`src/rtl/cpu_types_pkg.sv`:
```
// Shared CPU types: register index type and pipeline controller state encoding.
// Optional performance counters in pipeline_ctrl are enabled by PIPELINE_CTRL_PERF_EN.
package cpu_types_pkg;

  typedef logic [4:0] regbits_t;

  typedef enum logic [1:0] {
    RUN      = 2'd0,
    MEM_WAIT = 2'd1,
    HALTED   = 2'd2
  } ctrl_state_t;

  localparam int PERF_W = 32;

endpackage

```
`src/rtl/pipeline_ctrl_if.sv`:
```
// Hazard/stall bundle between the datapath (master) and pipeline_ctrl (slave).
// PIPELINE_CTRL_PERF_EN adds the stall_cycles / flush_count counter outputs.
interface pipeline_ctrl_if;
  import cpu_types_pkg::*;

  logic     ihit;
  logic     dhit;
  logic     mem_dREN;
  logic     mem_dWEN;
  logic     ex_dREN;
  regbits_t ex_rt;
  regbits_t id_rs;
  regbits_t id_rt;
  logic     mem_redirect;
  logic     wb_halt;

  logic     pc_en;
  logic     en_ifid;
  logic     en_idex;
  logic     en_exmem;
  logic     en_memwb;
  logic     flush_ifid;
  logic     flush_idex;
  logic     flush_exmem;
  logic     halted;
`ifdef PIPELINE_CTRL_PERF_EN
  logic [PERF_W-1:0] stall_cycles;
  logic [PERF_W-1:0] flush_count;
`endif

  modport master (
    output ihit, dhit, mem_dREN, mem_dWEN, ex_dREN, ex_rt, id_rs, id_rt,
           mem_redirect, wb_halt,
`ifdef PIPELINE_CTRL_PERF_EN
    input  stall_cycles, flush_count,
`endif
    input  pc_en, en_ifid, en_idex, en_exmem, en_memwb,
           flush_ifid, flush_idex, flush_exmem, halted
  );

  modport slave (
    input  ihit, dhit, mem_dREN, mem_dWEN, ex_dREN, ex_rt, id_rs, id_rt,
           mem_redirect, wb_halt,
`ifdef PIPELINE_CTRL_PERF_EN
    output stall_cycles, flush_count,
`endif
    output pc_en, en_ifid, en_idex, en_exmem, en_memwb,
           flush_ifid, flush_idex, flush_exmem, halted
  );

endinterface

```
`src/rtl/pipeline_ctrl_load_use_detect.sv`:
```
// Combinational load-use hazard detect: load in ID/EX whose destination feeds IF/ID.
module load_use_detect
  import cpu_types_pkg::*;
(
  input  logic     ex_dREN,
  input  regbits_t ex_rt,
  input  regbits_t id_rs,
  input  regbits_t id_rt,
  output logic     hazard
);

  // $0 is hardwired zero, so a load targeting it never creates a dependency
  assign hazard = ex_dREN && (ex_rt != '0) && ((ex_rt == id_rs) || (ex_rt == id_rt));

endmodule

```
`src/rtl/pipeline_ctrl.sv`:
```
// Five-stage pipeline stall/flush controller with zero-cycle combinational reaction.
// Define PIPELINE_CTRL_PERF_EN to add saturating stall_cycles / flush_count counters.
//
// state    | meaning
// RUN      | normal flow; redirects and load-use stalls handled in-cycle
// MEM_WAIT | previous cycle stalled on ihit/dhit; a redirect may be pending
// HALTED   | halt retired; pipeline frozen until RST
module pipeline_ctrl
  import cpu_types_pkg::*;
(
  input  logic            CLK,
  input  logic            RST,
  pipeline_ctrl_if.slave  bus
);

  ctrl_state_t state;
  logic        flush_pending;
  logic        mem_wait;
  logic        hazard;
  logic        redirect_fire;

  logic pc_en, en_ifid, en_idex, en_exmem, en_memwb;
  logic flush_ifid, flush_idex, flush_exmem;

  load_use_detect u_load_use_detect (
    .ex_dREN (bus.ex_dREN),
    .ex_rt   (bus.ex_rt),
    .id_rs   (bus.id_rs),
    .id_rt   (bus.id_rt),
    .hazard  (hazard)
  );

  assign mem_wait = !bus.ihit || ((bus.mem_dREN || bus.mem_dWEN) && !bus.dhit);

  always_comb begin
    pc_en         = 1'b0;
    en_ifid       = 1'b0;
    en_idex       = 1'b0;
    en_exmem      = 1'b0;
    en_memwb      = 1'b0;
    flush_ifid    = 1'b0;
    flush_idex    = 1'b0;
    flush_exmem   = 1'b0;
    redirect_fire = 1'b0;
    if (state == HALTED || mem_wait) begin
      // everything frozen
    end else if (bus.mem_redirect || flush_pending) begin
      // flushed stages stay enabled so the bubble is actually loaded
      pc_en         = 1'b1;
      en_ifid       = 1'b1;
      en_idex       = 1'b1;
      en_exmem      = 1'b1;
      en_memwb      = 1'b1;
      flush_ifid    = 1'b1;
      flush_idex    = 1'b1;
      flush_exmem   = 1'b1;
      redirect_fire = 1'b1;
    end else if (hazard) begin
      en_idex    = 1'b1;
      en_exmem   = 1'b1;
      en_memwb   = 1'b1;
      flush_idex = 1'b1;
    end else begin
      pc_en    = 1'b1;
      en_ifid  = 1'b1;
      en_idex  = 1'b1;
      en_exmem = 1'b1;
      en_memwb = 1'b1;
    end
  end

  always_ff @(posedge CLK or posedge RST) begin
    if (RST) begin
      state         <= RUN;
      flush_pending <= 1'b0;
    end else if (state != HALTED) begin
      if (bus.wb_halt)
        state <= HALTED;
      else if (mem_wait)
        state <= MEM_WAIT;
      else
        state <= RUN;

      if (mem_wait) begin
        if (bus.mem_redirect)
          flush_pending <= 1'b1;
      end else begin
        flush_pending <= 1'b0;
      end
    end
  end

  assign bus.pc_en       = pc_en;
  assign bus.en_ifid     = en_ifid;
  assign bus.en_idex     = en_idex;
  assign bus.en_exmem    = en_exmem;
  assign bus.en_memwb    = en_memwb;
  assign bus.flush_ifid  = flush_ifid;
  assign bus.flush_idex  = flush_idex;
  assign bus.flush_exmem = flush_exmem;
  assign bus.halted      = (state == HALTED);

`ifdef PIPELINE_CTRL_PERF_EN
  logic [PERF_W-1:0] stall_cycles;
  logic [PERF_W-1:0] flush_count;

  always_ff @(posedge CLK or posedge RST) begin
    if (RST) begin
      stall_cycles <= '0;
      flush_count  <= '0;
    end else begin
      if (!pc_en && state != HALTED && stall_cycles != '1)
        stall_cycles <= stall_cycles + 1'b1;
      if (redirect_fire && flush_count != '1)
        flush_count <= flush_count + 1'b1;
    end
  end

  assign bus.stall_cycles = stall_cycles;
  assign bus.flush_count  = flush_count;
`endif

endmodule
```
`src/flat_wrapper.sv`:
```
// flat-port wrapper written by rule: the top's interface ports become plain ports
module pipeline_ctrl_flat import cpu_types_pkg::*;
  (CLK, RST, bus_ihit, bus_dhit, bus_mem_dREN, bus_mem_dWEN, bus_ex_dREN, bus_ex_rt, bus_id_rs, bus_id_rt, bus_mem_redirect, bus_wb_halt, bus_pc_en, bus_en_ifid, bus_en_idex, bus_en_exmem, bus_en_memwb, bus_flush_ifid, bus_flush_idex, bus_flush_exmem, bus_halted);
  pipeline_ctrl_if bus_i ();
  input  logic CLK;
  input  logic RST;
  input wire logic [$bits(bus_i.ihit)-1:0] bus_ihit;
  input wire logic [$bits(bus_i.dhit)-1:0] bus_dhit;
  input wire logic [$bits(bus_i.mem_dREN)-1:0] bus_mem_dREN;
  input wire logic [$bits(bus_i.mem_dWEN)-1:0] bus_mem_dWEN;
  input wire logic [$bits(bus_i.ex_dREN)-1:0] bus_ex_dREN;
  input wire logic [$bits(bus_i.ex_rt)-1:0] bus_ex_rt;
  input wire logic [$bits(bus_i.id_rs)-1:0] bus_id_rs;
  input wire logic [$bits(bus_i.id_rt)-1:0] bus_id_rt;
  input wire logic [$bits(bus_i.mem_redirect)-1:0] bus_mem_redirect;
  input wire logic [$bits(bus_i.wb_halt)-1:0] bus_wb_halt;
  output wire logic [$bits(bus_i.pc_en)-1:0] bus_pc_en;
  output wire logic [$bits(bus_i.en_ifid)-1:0] bus_en_ifid;
  output wire logic [$bits(bus_i.en_idex)-1:0] bus_en_idex;
  output wire logic [$bits(bus_i.en_exmem)-1:0] bus_en_exmem;
  output wire logic [$bits(bus_i.en_memwb)-1:0] bus_en_memwb;
  output wire logic [$bits(bus_i.flush_ifid)-1:0] bus_flush_ifid;
  output wire logic [$bits(bus_i.flush_idex)-1:0] bus_flush_idex;
  output wire logic [$bits(bus_i.flush_exmem)-1:0] bus_flush_exmem;
  output wire logic [$bits(bus_i.halted)-1:0] bus_halted;
  assign bus_i.ihit = bus_ihit;
  assign bus_i.dhit = bus_dhit;
  assign bus_i.mem_dREN = bus_mem_dREN;
  assign bus_i.mem_dWEN = bus_mem_dWEN;
  assign bus_i.ex_dREN = bus_ex_dREN;
  assign bus_i.ex_rt = bus_ex_rt;
  assign bus_i.id_rs = bus_id_rs;
  assign bus_i.id_rt = bus_id_rt;
  assign bus_i.mem_redirect = bus_mem_redirect;
  assign bus_i.wb_halt = bus_wb_halt;
  assign bus_pc_en = bus_i.pc_en;
  assign bus_en_ifid = bus_i.en_ifid;
  assign bus_en_idex = bus_i.en_idex;
  assign bus_en_exmem = bus_i.en_exmem;
  assign bus_en_memwb = bus_i.en_memwb;
  assign bus_flush_ifid = bus_i.flush_ifid;
  assign bus_flush_idex = bus_i.flush_idex;
  assign bus_flush_exmem = bus_i.flush_exmem;
  assign bus_halted = bus_i.halted;
  pipeline_ctrl u_core (.CLK(CLK), .RST(RST), .bus(bus_i));
endmodule
```
`config.mk`:
```
export PLATFORM = ihp-sg13g2
export DESIGN_NAME = pipeline_ctrl_flat
export DESIGN_NICKNAME = d
export VERILOG_FILES = /design/src/rtl/cpu_types_pkg.sv /design/src/rtl/pipeline_ctrl_if.sv /design/src/rtl/pipeline_ctrl_load_use_detect.sv /design/src/rtl/pipeline_ctrl.sv /design/src/flat_wrapper.sv
export SDC_FILE = /design/constraint.sdc
export NUM_CORES = 1
export LEC_CHECK = 0
export BUFFER_PORTS_ARGS = -buffer_cell sg13g2_buf_4
export CELL_PAD_IN_SITES_DETAIL_PLACEMENT = 0
export CELL_PAD_IN_SITES_GLOBAL_PLACEMENT = 1
export CORE_AREA = 20 20 83 86
export CTS_CLUSTER_SIZE = 7
export DETAILED_ROUTE_END_ITERATION = 10
export DIE_AREA = 0 0 103 106
export HOLD_SLACK_MARGIN = 0.1
export PLACE_DENSITY_LB_ADDON = 0.05
export RECOVER_POWER = 100
export SYNTH_ARGS = -nofsm -noshare
export SYNTH_HDL_FRONTEND = slang
export SYNTH_HIERARCHICAL = 1
export SYNTH_SLANG_ARGS = --single-unit
```
`constraint.sdc`:
```
create_clock -name CLK -period 0.9 [get_ports CLK]
set_input_delay 0.09 -clock CLK [delete_from_list [all_inputs] [get_ports CLK]]
set_output_delay 0.09 -clock CLK [all_outputs]
set_load 0.02 [all_outputs]
```
==> results of run 1 <==
[where the power goes]
group          internal, W  switching [W]
clock            0.0000683      0.0000435
sequential        0.000174              0
combinational    0.0000688      0.0000334
[layout by cell type (no fill, tap or decap), types with 2 or more instances in the layout]
cell type | netlist | final
nor2_1 | 3 | 3
nor3_2 | 2 | 2
dfrbpq_1 | 3 | 3
buf_4 | 0 | 26
a21oi_1 | 3 | 2
nand2b_1 | 3 | 3
buf_1 | 4 | 5
inv_1 | 5 | 6
xnor2_1 | 4 | 4
and2_2 | 0 | 2
buf_2 | 0 | 4
nand3_1 | 2 | 2
xor2_1 | 6 | 6
buf_8 | 0 | 5
[state kept, by name (all words and copies together) (netlist names)]
signal,count
u_core/flush_pending,1
u_core/state,2
[worst max-delay path by stage]
stage | start | endpoint | slack [ps]
after floorplan | bus_mem_dREN | bus_flush_ifid | -200
after detailed placement | bus_ex_rt[3] | bus_flush_idex | -40
after CTS | u_core/state[0] | bus_flush_exmem | -60
after global routing | u_core/state[0] | bus_flush_exmem | -100
after global placement | bus_ex_rt[3] | bus_flush_idex | -50
final | u_core/state[0] | bus_en_exmem | -30
[layout make-up]
cell class / instances / area [um^2] / area share [%]
Timing Repair Buffer: 38 / 555 / 49.2
Multi-Input combinational cell: 31 / 367 / 32.5
Sequential cell: 3 / 147 / 13.0
Clock buffer: 3 / 27.2 / 2.41
Inverter: 5 / 27.2 / 2.41
Clock inverter: 1 / 5.44 / 0.482
[per-stage QoR]
stage | power [W] | instance area [um^2] | utilization (%)
4_1_cts | 0.000389 | 1100 | 29.3
5_1_grt | 0.000405 | 1130 | 29.9
2_1_floorplan | 0.000211 | 566 | -
3_5_place_dp | 0.000278 | 1020 | 27.1
6_report | 0.000388 | 1130 | 29.9
3_3_place_gp | 0.000280 | 1020 | 27.1
[cells by family after synthesis]
| kind of cell | count (synthesis) | share of synthesized area, % |
|---|---|---|
| buffers and inverters | 9 | 10.1 |
| and+or+nand+nor | 16 | 28.3 |
| DFF | 3 | 26.4 |
| xor gates and xnor gates | 10 | 26.1 |
| AOI/OAI and AO/OA | 5 | 9.12 |
[repair_timing]
item	in CTS	in global routing
pin swaps	5	1
setup buffers	1	2
setup endpoints to repair	6	8
gates resized for setup	5	2
[routing by layer]
metal	track usage [%]	vias up
Metal5	0	-
Metal3	3.52	0
Metal2	6.90	136
Metal1	-	211
Metal4	0	0
[critical path: cells and delay by family (launching register included)]
family / cells / cell delay (ps)
DFF: 1 / 180
buffers and inverters: 5 / 400
AOI/OAI and AO/OA: 1 / 130
==> flow_summary_export.csv, run 1 <==
group,metric,value,unit
placement,gp_congestion,0.515,
drt,drt_iter0_markers,1,
power_and_ir_drop,peakVddDrop,1.22,mV
run,cap_violations,0,
floorplan,die_area,10900,um^2
clocking,ctsHoldBuffers,0,
placement,dp_hpwl,1680,um
critical_path,timing_worst_setup_path_type,"reg2out",
outcome,failed_checks,"setup timing",
placement,dp.cells,74,
min_path,holdCritStartpoint,"bus_wb_halt",
layout,stdcell_count,81,
drt,wirelength_metal2,1030,um
global_route,grt_max_degree,6,
synth,syn_inst,43,
critical_path,cp_slowest_cell,"dfrbpq_1",
timing,fin_crit_sh,104,%
floorplan,fp.dieH,106,um
synth,seq_area_frac_synth,26.4,%
timing,slew_violations,0,
drt,metal4_wirelength,0,um
clocking,cts_inserted_buffers,3,
synth,synth_warnings,5,
floorplan,io_pins,33,
synth,synth.area.top_cells,"dfrbpq_1 26%, xor2_1 16%, xnor2_1 10%",
synth,ys_types,17,
synth,synth_most_common_cell,"xor2_1",
drt,final_antenna_net_count,0,
layout,n_antenna_cell,0,
synth,synth_common_cells,"6 x xor2_1, 5 x inv_1, 4 x buf_1, 4 x xnor2_1",
global_route,grt_usage,2.48,%
floorplan,core_area,3770,um^2
drt,dr.max_layer_used,"Metal3",
drt,vias,347,
clocking,clock_latency,140,ps
drt,wl,1820,um
outcome,status,"finished, violations left",
critical_path,r2r_start,"u_core/state[0]",
floorplan,start_util,14.8,%
synth,synth-seq-cells,3,
timing,hold_viol_final,0,
critical_path,end_kind,"output port",
drt,first_pass_iters,2,
placement,pre_cts_ws,-42.4,ps
floorplan,dieWidth,103,um
power_and_ir_drop,cellLeakagePower,172,nW
drt,route.metal3.wl,791,um
critical_path,ff2ff_path_depth,6,
synth,syn_area_per_cell,13.0,um^2
power_and_ir_drop,power_density,344,nW/um^2
placement,port_buffers,32,
timing,finClkSkew,2.24,ps
global_route,antenna_found_initial,0,
synth,syn_nets,67,
clocking,clockRootBuffer,"buf_2",
timing,fin_setup_tns,-106,ps
timing,timing.hold.ws,134,ps
clocking,cts_tree,"built",
critical_path,cp_common_cell,"buf_8",
floorplan,rows,16,
global_route,grt_overflow_total,0,
global_route,grt_pass1_vias,396,
min_path,hold_end,"u_core/state[1]",
min_path,min_path_type,"in2reg",
drt,wl_per_cell,22.5,um
floorplan,n_tap_cell,0,
critical_path,rrSetupSlack,110,ps
timing,setup_viol,5,
timing,period_minus_slack,933,ps
critical_path,worstPathMaxFanout,5,
timing,rsz0062_at_grt,"yes",
critical_path,arrival,840,ps
critical_path,slowest_delay,180,ps
drt,via_per_inst,4.28,
clocking,max-clock-path-buffers,2,
min_path,whs_path_depth,2,
timing,fmax,1.07,GHz
clocking,cts_sinks,3,
timing,setup_slack,-32.5,ps
timing,max_slew_margin,94.1,%
global_route,grt_pass1_wl,2790,um
layout,num-nets-final,106,
clocking,clk_pin_slew,30,ps
synth,synth_top_area_cell,"dfrbpq_1",
synth,synth_flop_cell,"dfrbpq_1",
layout,syn2layout_area_growth,103,%
timing,worst_pin_slew,148,ps
critical_path,reg2reg_to,"u_core/flush_pending",
layout,drive_gt1_share,50.6,%
timing,drv_fanout,0,
synth,netlist_area,557,um^2
layout,fillerInstances,274,
critical_path,critical_path.cell_chain,"inv_1 > a221oi_1 > buf_2 > buf_1 > buf_8 > buf_8",
synth,synth_top_area_share,26.4,%
critical_path,critPathRequiredTime,810,ps
critical_path,cp-start-kind,"register",
drt,drc,0,
clocking,htreeDepth,1,
Power figures use the tool's default switching activity.
==> run 2, diff against run 1 <==
CTS_CLUSTER_DIAMETER = 40   (was not set)
clock period = 1.1 ns   (was 0.9 ns; I/O delays follow)
==> run 2 against run 1 <==
Against the previous run: the run now ends clean; non-clock buffer count is 5 lower; final cell count fell by 6.2%; setup slack better by 130 ps; clock skew decreased by 0.82 ps.
==> flow_summary_export.csv, run 2 (synthesis gave the netlist of run 1 again) <==
group,metric,value,unit
outcome,status,"completed",
layout,top_regs,"u_core/state (2), u_core/flush_pending (1)",
global_route,grt_usage,2.41,%
drt,drc,0,
floorplan,fp.dieH,106,um
critical_path,cp-start-kind,"register",
timing,fin_crit_sh,90.9,%
drt,wl_per_cell,23.4,um
floorplan,core_area,3770,um^2
placement,dp_hpwl,1660,um
timing,rsz0062_at_grt,"no",
drt,final_antenna_net_count,0,
power_and_ir_drop,power.total,0.000313,W
drt,vias,337,
layout,final_cell_mix,"25 x buf_4, 6 x inv_1, 6 x buf_1, 6 x xor2_1",
layout,n_antenna_cell,0,
clocking,clk_pin_slew,30,ps
floorplan,rows,16,
layout,fin_area,994,um^2
clocking,ctsResizeCount,0,
clocking,cts_sinks,3,
global_route,antenna_found_initial,0,
clocking,ctsHoldBuffers,0,
timing,drv_fanout,0,
clocking,htreeDepth,1,
timing,fmax,1.00,GHz
clocking,cts_tree,"built",
drt,first_pass_iters,3,
layout,largest_reg_flops,2,
timing,worst_pin_slew,160,ps
clocking,cts_inserted_buffers,3,
floorplan,start_util,14.8,%
global_route,grt_overflow_total,0,
timing,hold_viol_final,0,
floorplan,n_tap_cell,0,
floorplan,dieWidth,103,um
clocking,max-clock-path-buffers,2,
layout,syn2layout_area_growth,78.5,%
timing,max_slew_margin,93.6,%
layout,num-nets-final,101,
placement,gp_congestion,0.505,
clocking,clock_latency,130,ps
placement,dpl_cell_area,1010,um^2
layout,layout_commonest_cell,"buf_4",
critical_path,end_kind,"output port",
layout,max_flop_register,"u_core/state",
global_route,grt_max_degree,8,
critical_path,critPathRequiredTime,990,ps
timing,finClkSkew,1.42,ps
critical_path,worstPathMaxFanout,7,
drt,via_per_inst,4.43,
global_route,grt_pass1_vias,412,
timing,setup_viol,0,
global_route,grt_pass1_wl,2760,um
drt,drt_iter0_markers,10,
power_and_ir_drop,peakVddDrop,1.39,mV
timing,period_minus_slack,1000,ps
floorplan,die_area,10900,um^2
min_path,min_path_type,"in2reg",
floorplan,io_pins,33,
power_and_ir_drop,cellLeakagePower,177,nW
power_and_ir_drop,power_density,315,nW/um^2
clocking,cts_setup_buffers,0,
layout,drive_gt1_share,42.1,%
timing,slew_violations,0,
clocking,clockRootBuffer,"buf_2",
critical_path,timing_worst_setup_path_type,"reg2out",
critical_path,arrival,890,ps
drt,wl,1780,um
placement,port_buffers,32,
run,cap_violations,0,
run 2: cell types whose count changed in the layout (fill, tap and decap cells not counted), sizes merged:
cell / previous run / this run
buf: 40 / 35
run 2: layout make-up:
cell class / count / area, um^2
Fill cell: 280 / 2780
Timing Repair Buffer: 33 / 430
Sequential cell: 3 / 147
Inverter: 5 / 27.2
Clock buffer: 3 / 27.2
Clock inverter: 1 / 5.44
Multi-Input combinational cell: 31 / 357
run 2: critical path, cell delays in order (launching register included):
cell	delay (ps)
dfrbpq_1	180
inv_1	30
a221oi_1	140
buf_2	140
nor2b_2	130
buf_1	130
run 2: worst paths after layout:
| check | startpoint | end | slack [ps] | cells after the start |
|---|---|---|---|---|
| worst min register to register | u_core/flush_pending | u_core/flush_pending | 280 | 2 |
| max in group asynchronous | RST | u_core/flush_pending | 720 | 2 |
| min in group asynchronous | RST | u_core/state[1] | 360 | 2 |
| worst min-delay path | bus_wb_halt | u_core/state[1] | 160 | 2 |
| worst max-delay path | u_core/state[0] | bus_flush_exmem | 100 | 5 |
| worst max register to register | u_core/state[0] | u_core/flush_pending | 440 | 4 |
run 2: report_power, final:
part           total [W]  internal, W  switching, W
clock network  0.0000888    0.0000558     0.0000329
logic          0.0000821    0.0000556     0.0000265
registers       0.000142     0.000142             0
run 2: metrics by stage:
stage                     instances  setup WS [ps]  hold WS (ps)  setup TNS, ps  utilization [%]
after global routing             76           19.8           168              0             26.3
after floorplan                  43          -32.0           225          -44.8                -
after CTS                        76           82.6           158              0             27.5
after global placement           72            113           274              0             26.7
final                            76           99.9           160              0             26.3
after detailed placement         72            126           276              0             26.7
run 2: metal layers:
layer	wire [um]	track usage (%)	vias to the layer above
Metal1	-	-	201
Metal2	939	5.98	136
Metal3	837	3.95	0
Metal4	0	0	0
Metal5	0	0	-
==> run 3, diff against run 2 <==
BUFFER_PORTS_ARGS = -buffer_cell sg13g2_buf_2   (was -buffer_cell sg13g2_buf_4)
==> run 3 against run 2 <==
Against the previous run: sequential share of layout area up 2.4 points; sequential power about the same; worst hold slack lost 8.5 ps; sequential cell count is the same; first-iteration DRC count decreased by 50%; critical path depth up 3; non-clock buffer count is the same; count of clock-buffer cells in the layout is the same; via count increased by 2.4%; largest power group unchanged; highest routed layer unchanged.
==> flow_summary_export.csv, run 3 (synthesis gave the netlist of run 1 again) <==
group,metric,value,unit
global_route,grt_pass1_wl,2630,um
clocking,clockRootBuffer,"buf_2",
layout,max_flop_register,"u_core/state",
critical_path,worstSetupStartpoint,"bus_ex_rt[3]",
clocking,ctsHoldBuffers,0,
placement,dp_hpwl,1620,um
clocking,clk_pin_slew,30,ps
drt,final_antenna_net_count,0,
global_route,antenna_found_initial,0,
drt,drt_iter0_markers,5,
timing,setup_slack,121,ps
critical_path,r2r_start,"u_core/state[0]",
timing,fin_setup_tns,0,ps
floorplan,rows,16,
floorplan,fp.dieH,106,um
run,cap_violations,0,
power_and_ir_drop,p_sw,0.0000597,W
drt,wl,1740,um
critical_path,end_kind,"output port",
timing,setup_viol,0,
power_and_ir_drop,power_frac_comb,21.7,%
power_and_ir_drop,power.total,0.000296,W
timing,finClkSkew,0.925,ps
global_route,grt_overflow_total,0,
placement,gp_congestion,0.500,
min_path,min_path_type,"in2reg",
placement,pre_cts_ws,105,ps
clocking,cts_tree,"built",
layout,top_regs,"u_core/state (2), u_core/flush_pending (1)",
critical_path,critPathRequiredTime,990,ps
clocking,cts_sinks,3,
drt,route.metal3.wl,820,um
timing,rsz0062_at_grt,"no",
timing,period_minus_slack,979,ps
drt,wirelength_metal2,919,um
layout,drive_gt1_share,44.7,%
clocking,htreeDepth,1,
timing,hold_viol_final,0,
power_and_ir_drop,p_seq_share,48.0,%
layout,num-nets-final,101,
timing,slew_violations,0,
placement,port_buffers,32,
floorplan,n_tap_cell,0,
global_route,grt_pass1_vias,395,
drt,first_pass_iters,2,
drt,vias,345,
layout,fillerInstances,289,
floorplan,die_area,10900,um^2
global_route,grt_max_degree,8,
outcome,status,"completed",
critical_path,timing_worst_setup_path_type,"in2out",
timing,fmax,1.02,GHz
timing,max_slew_margin,94.2,%
drt,via_per_inst,4.54,
power_and_ir_drop,power_density,347,nW/um^2
floorplan,start_util,14.8,%
critical_path,worstPathMaxFanout,3,
global_route,grt_usage,2.37,%
floorplan,dieWidth,103,um
drt,metal4_wirelength,0,um
layout,layout_commonest_cell,"buf_2",
layout,largest_reg_flops,2,
layout,final_cell_mix,"30 x buf_2, 6 x inv_1, 6 x buf_1, 6 x xor2_1, 4 x xnor2_1",
timing,fin_crit_sh,89.0,%
timing,worst_pin_slew,146,ps
clocking,max-clock-path-buffers,2,
clocking,cts_inserted_buffers,3,
layout,n_antenna_cell,0,
power_and_ir_drop,cellLeakagePower,183,nW
power_and_ir_drop,p_clk_share,30.3,%
timing,drv_fanout,0,
layout,syn2layout_area_growth,53.4,%
critical_path,cp-start-kind,"input pin",
clocking,clock_latency,130,ps
floorplan,core_area,3770,um^2
drt,wl_per_cell,22.9,um
critical_path,arrival,870,ps
power_and_ir_drop,peakVddDrop,1.87,mV
power_and_ir_drop,p_sw_share,20.2,%
power_and_ir_drop,p_int,0.000236,W
drt,drc,0,
floorplan,io_pins,33,
min_path,holdCritStartpoint,"bus_wb_halt",
==> run 3: cell types whose count changed in the layout (fill, tap and decap cells not counted), sizes merged <==
cell / before / now
buf: 35 / 36
dlygate4sd2: 1 / 0
==> run 3: metrics by stage <==
stage	hold WS (ps)	cells	util (%)	area, um^2
floorplan	225	43	-	564
detailed placement	275	72	22.0	831
global placement	279	72	22.0	831
CTS	150	76	22.9	864
global route	148	76	22.6	855
finish	152	76	22.6	855
==> run 3: cell type report <==
class | instances | area, um^2 | area share [%]
multi-input cells | 31 | 359 | 42.0
repair buffers | 33 | 288 | 33.8
flip-flops and latches | 3 | 147 | 17.2
clock buffers | 3 | 27.2 | 3.18
inverters | 5 | 27.2 | 3.18
clock inverters | 1 | 5.44 | 0.637
==> run 3: per-layer routing <==
| layer | part of all wire [%] | track usage (%) | vias up |
|---|---|---|---|
| Metal2 | 53 | 5.93 | 144 |
| Metal5 | 0 | 0 | - |
| Metal4 | 0 | 0 | 0 |
| Metal3 | 47 | 3.85 | 0 |
| Metal1 | - | - | 201 |
==> run 3: final timing paths <==
check / endpoint / slack [ps] / cells past startpoint
setup reg to reg: u_core/flush_pending / 440 / 4
setup / recovery: bus_flush_idex / 120 / 8
max in group asynchronous: u_core/flush_pending / 860 / 2
min in group asynchronous: u_core/state[0] / 220 / 2
hold / removal: u_core/state[1] / 150 / 2
hold reg to reg: u_core/flush_pending / 280 / 2
==> run 3: critical path, cell delays in order <==
cell,delay (ps)
buf_2,70
xor2_1,110
nor3_2,100
nand3_1,80
a21oi_1,110
nand2b_1,90
and2_1,80
buf_2,90
==> run 3: power groups by stage <==
stage / Sequential (W) / Clock (W) / Combinational (W)
after floorplan: 0.000144 / 0 / 0.0000292
after global placement: 0.000144 / 0 / 0.0000669
after detailed placement: 0.000144 / 0 / 0.0000653
after CTS: 0.000142 / 0.0000910 / 0.0000655
after global routing: 0.000142 / 0.0000983 / 0.0000711
final: 0.000142 / 0.0000897 / 0.0000643
==> run 3: timing repair <==
action / 4_1_cts / 5_1_grt
setup buffers: 0 / 0
gates resized for setup: 0 / 1
setup endpoints to repair: 0 / 4
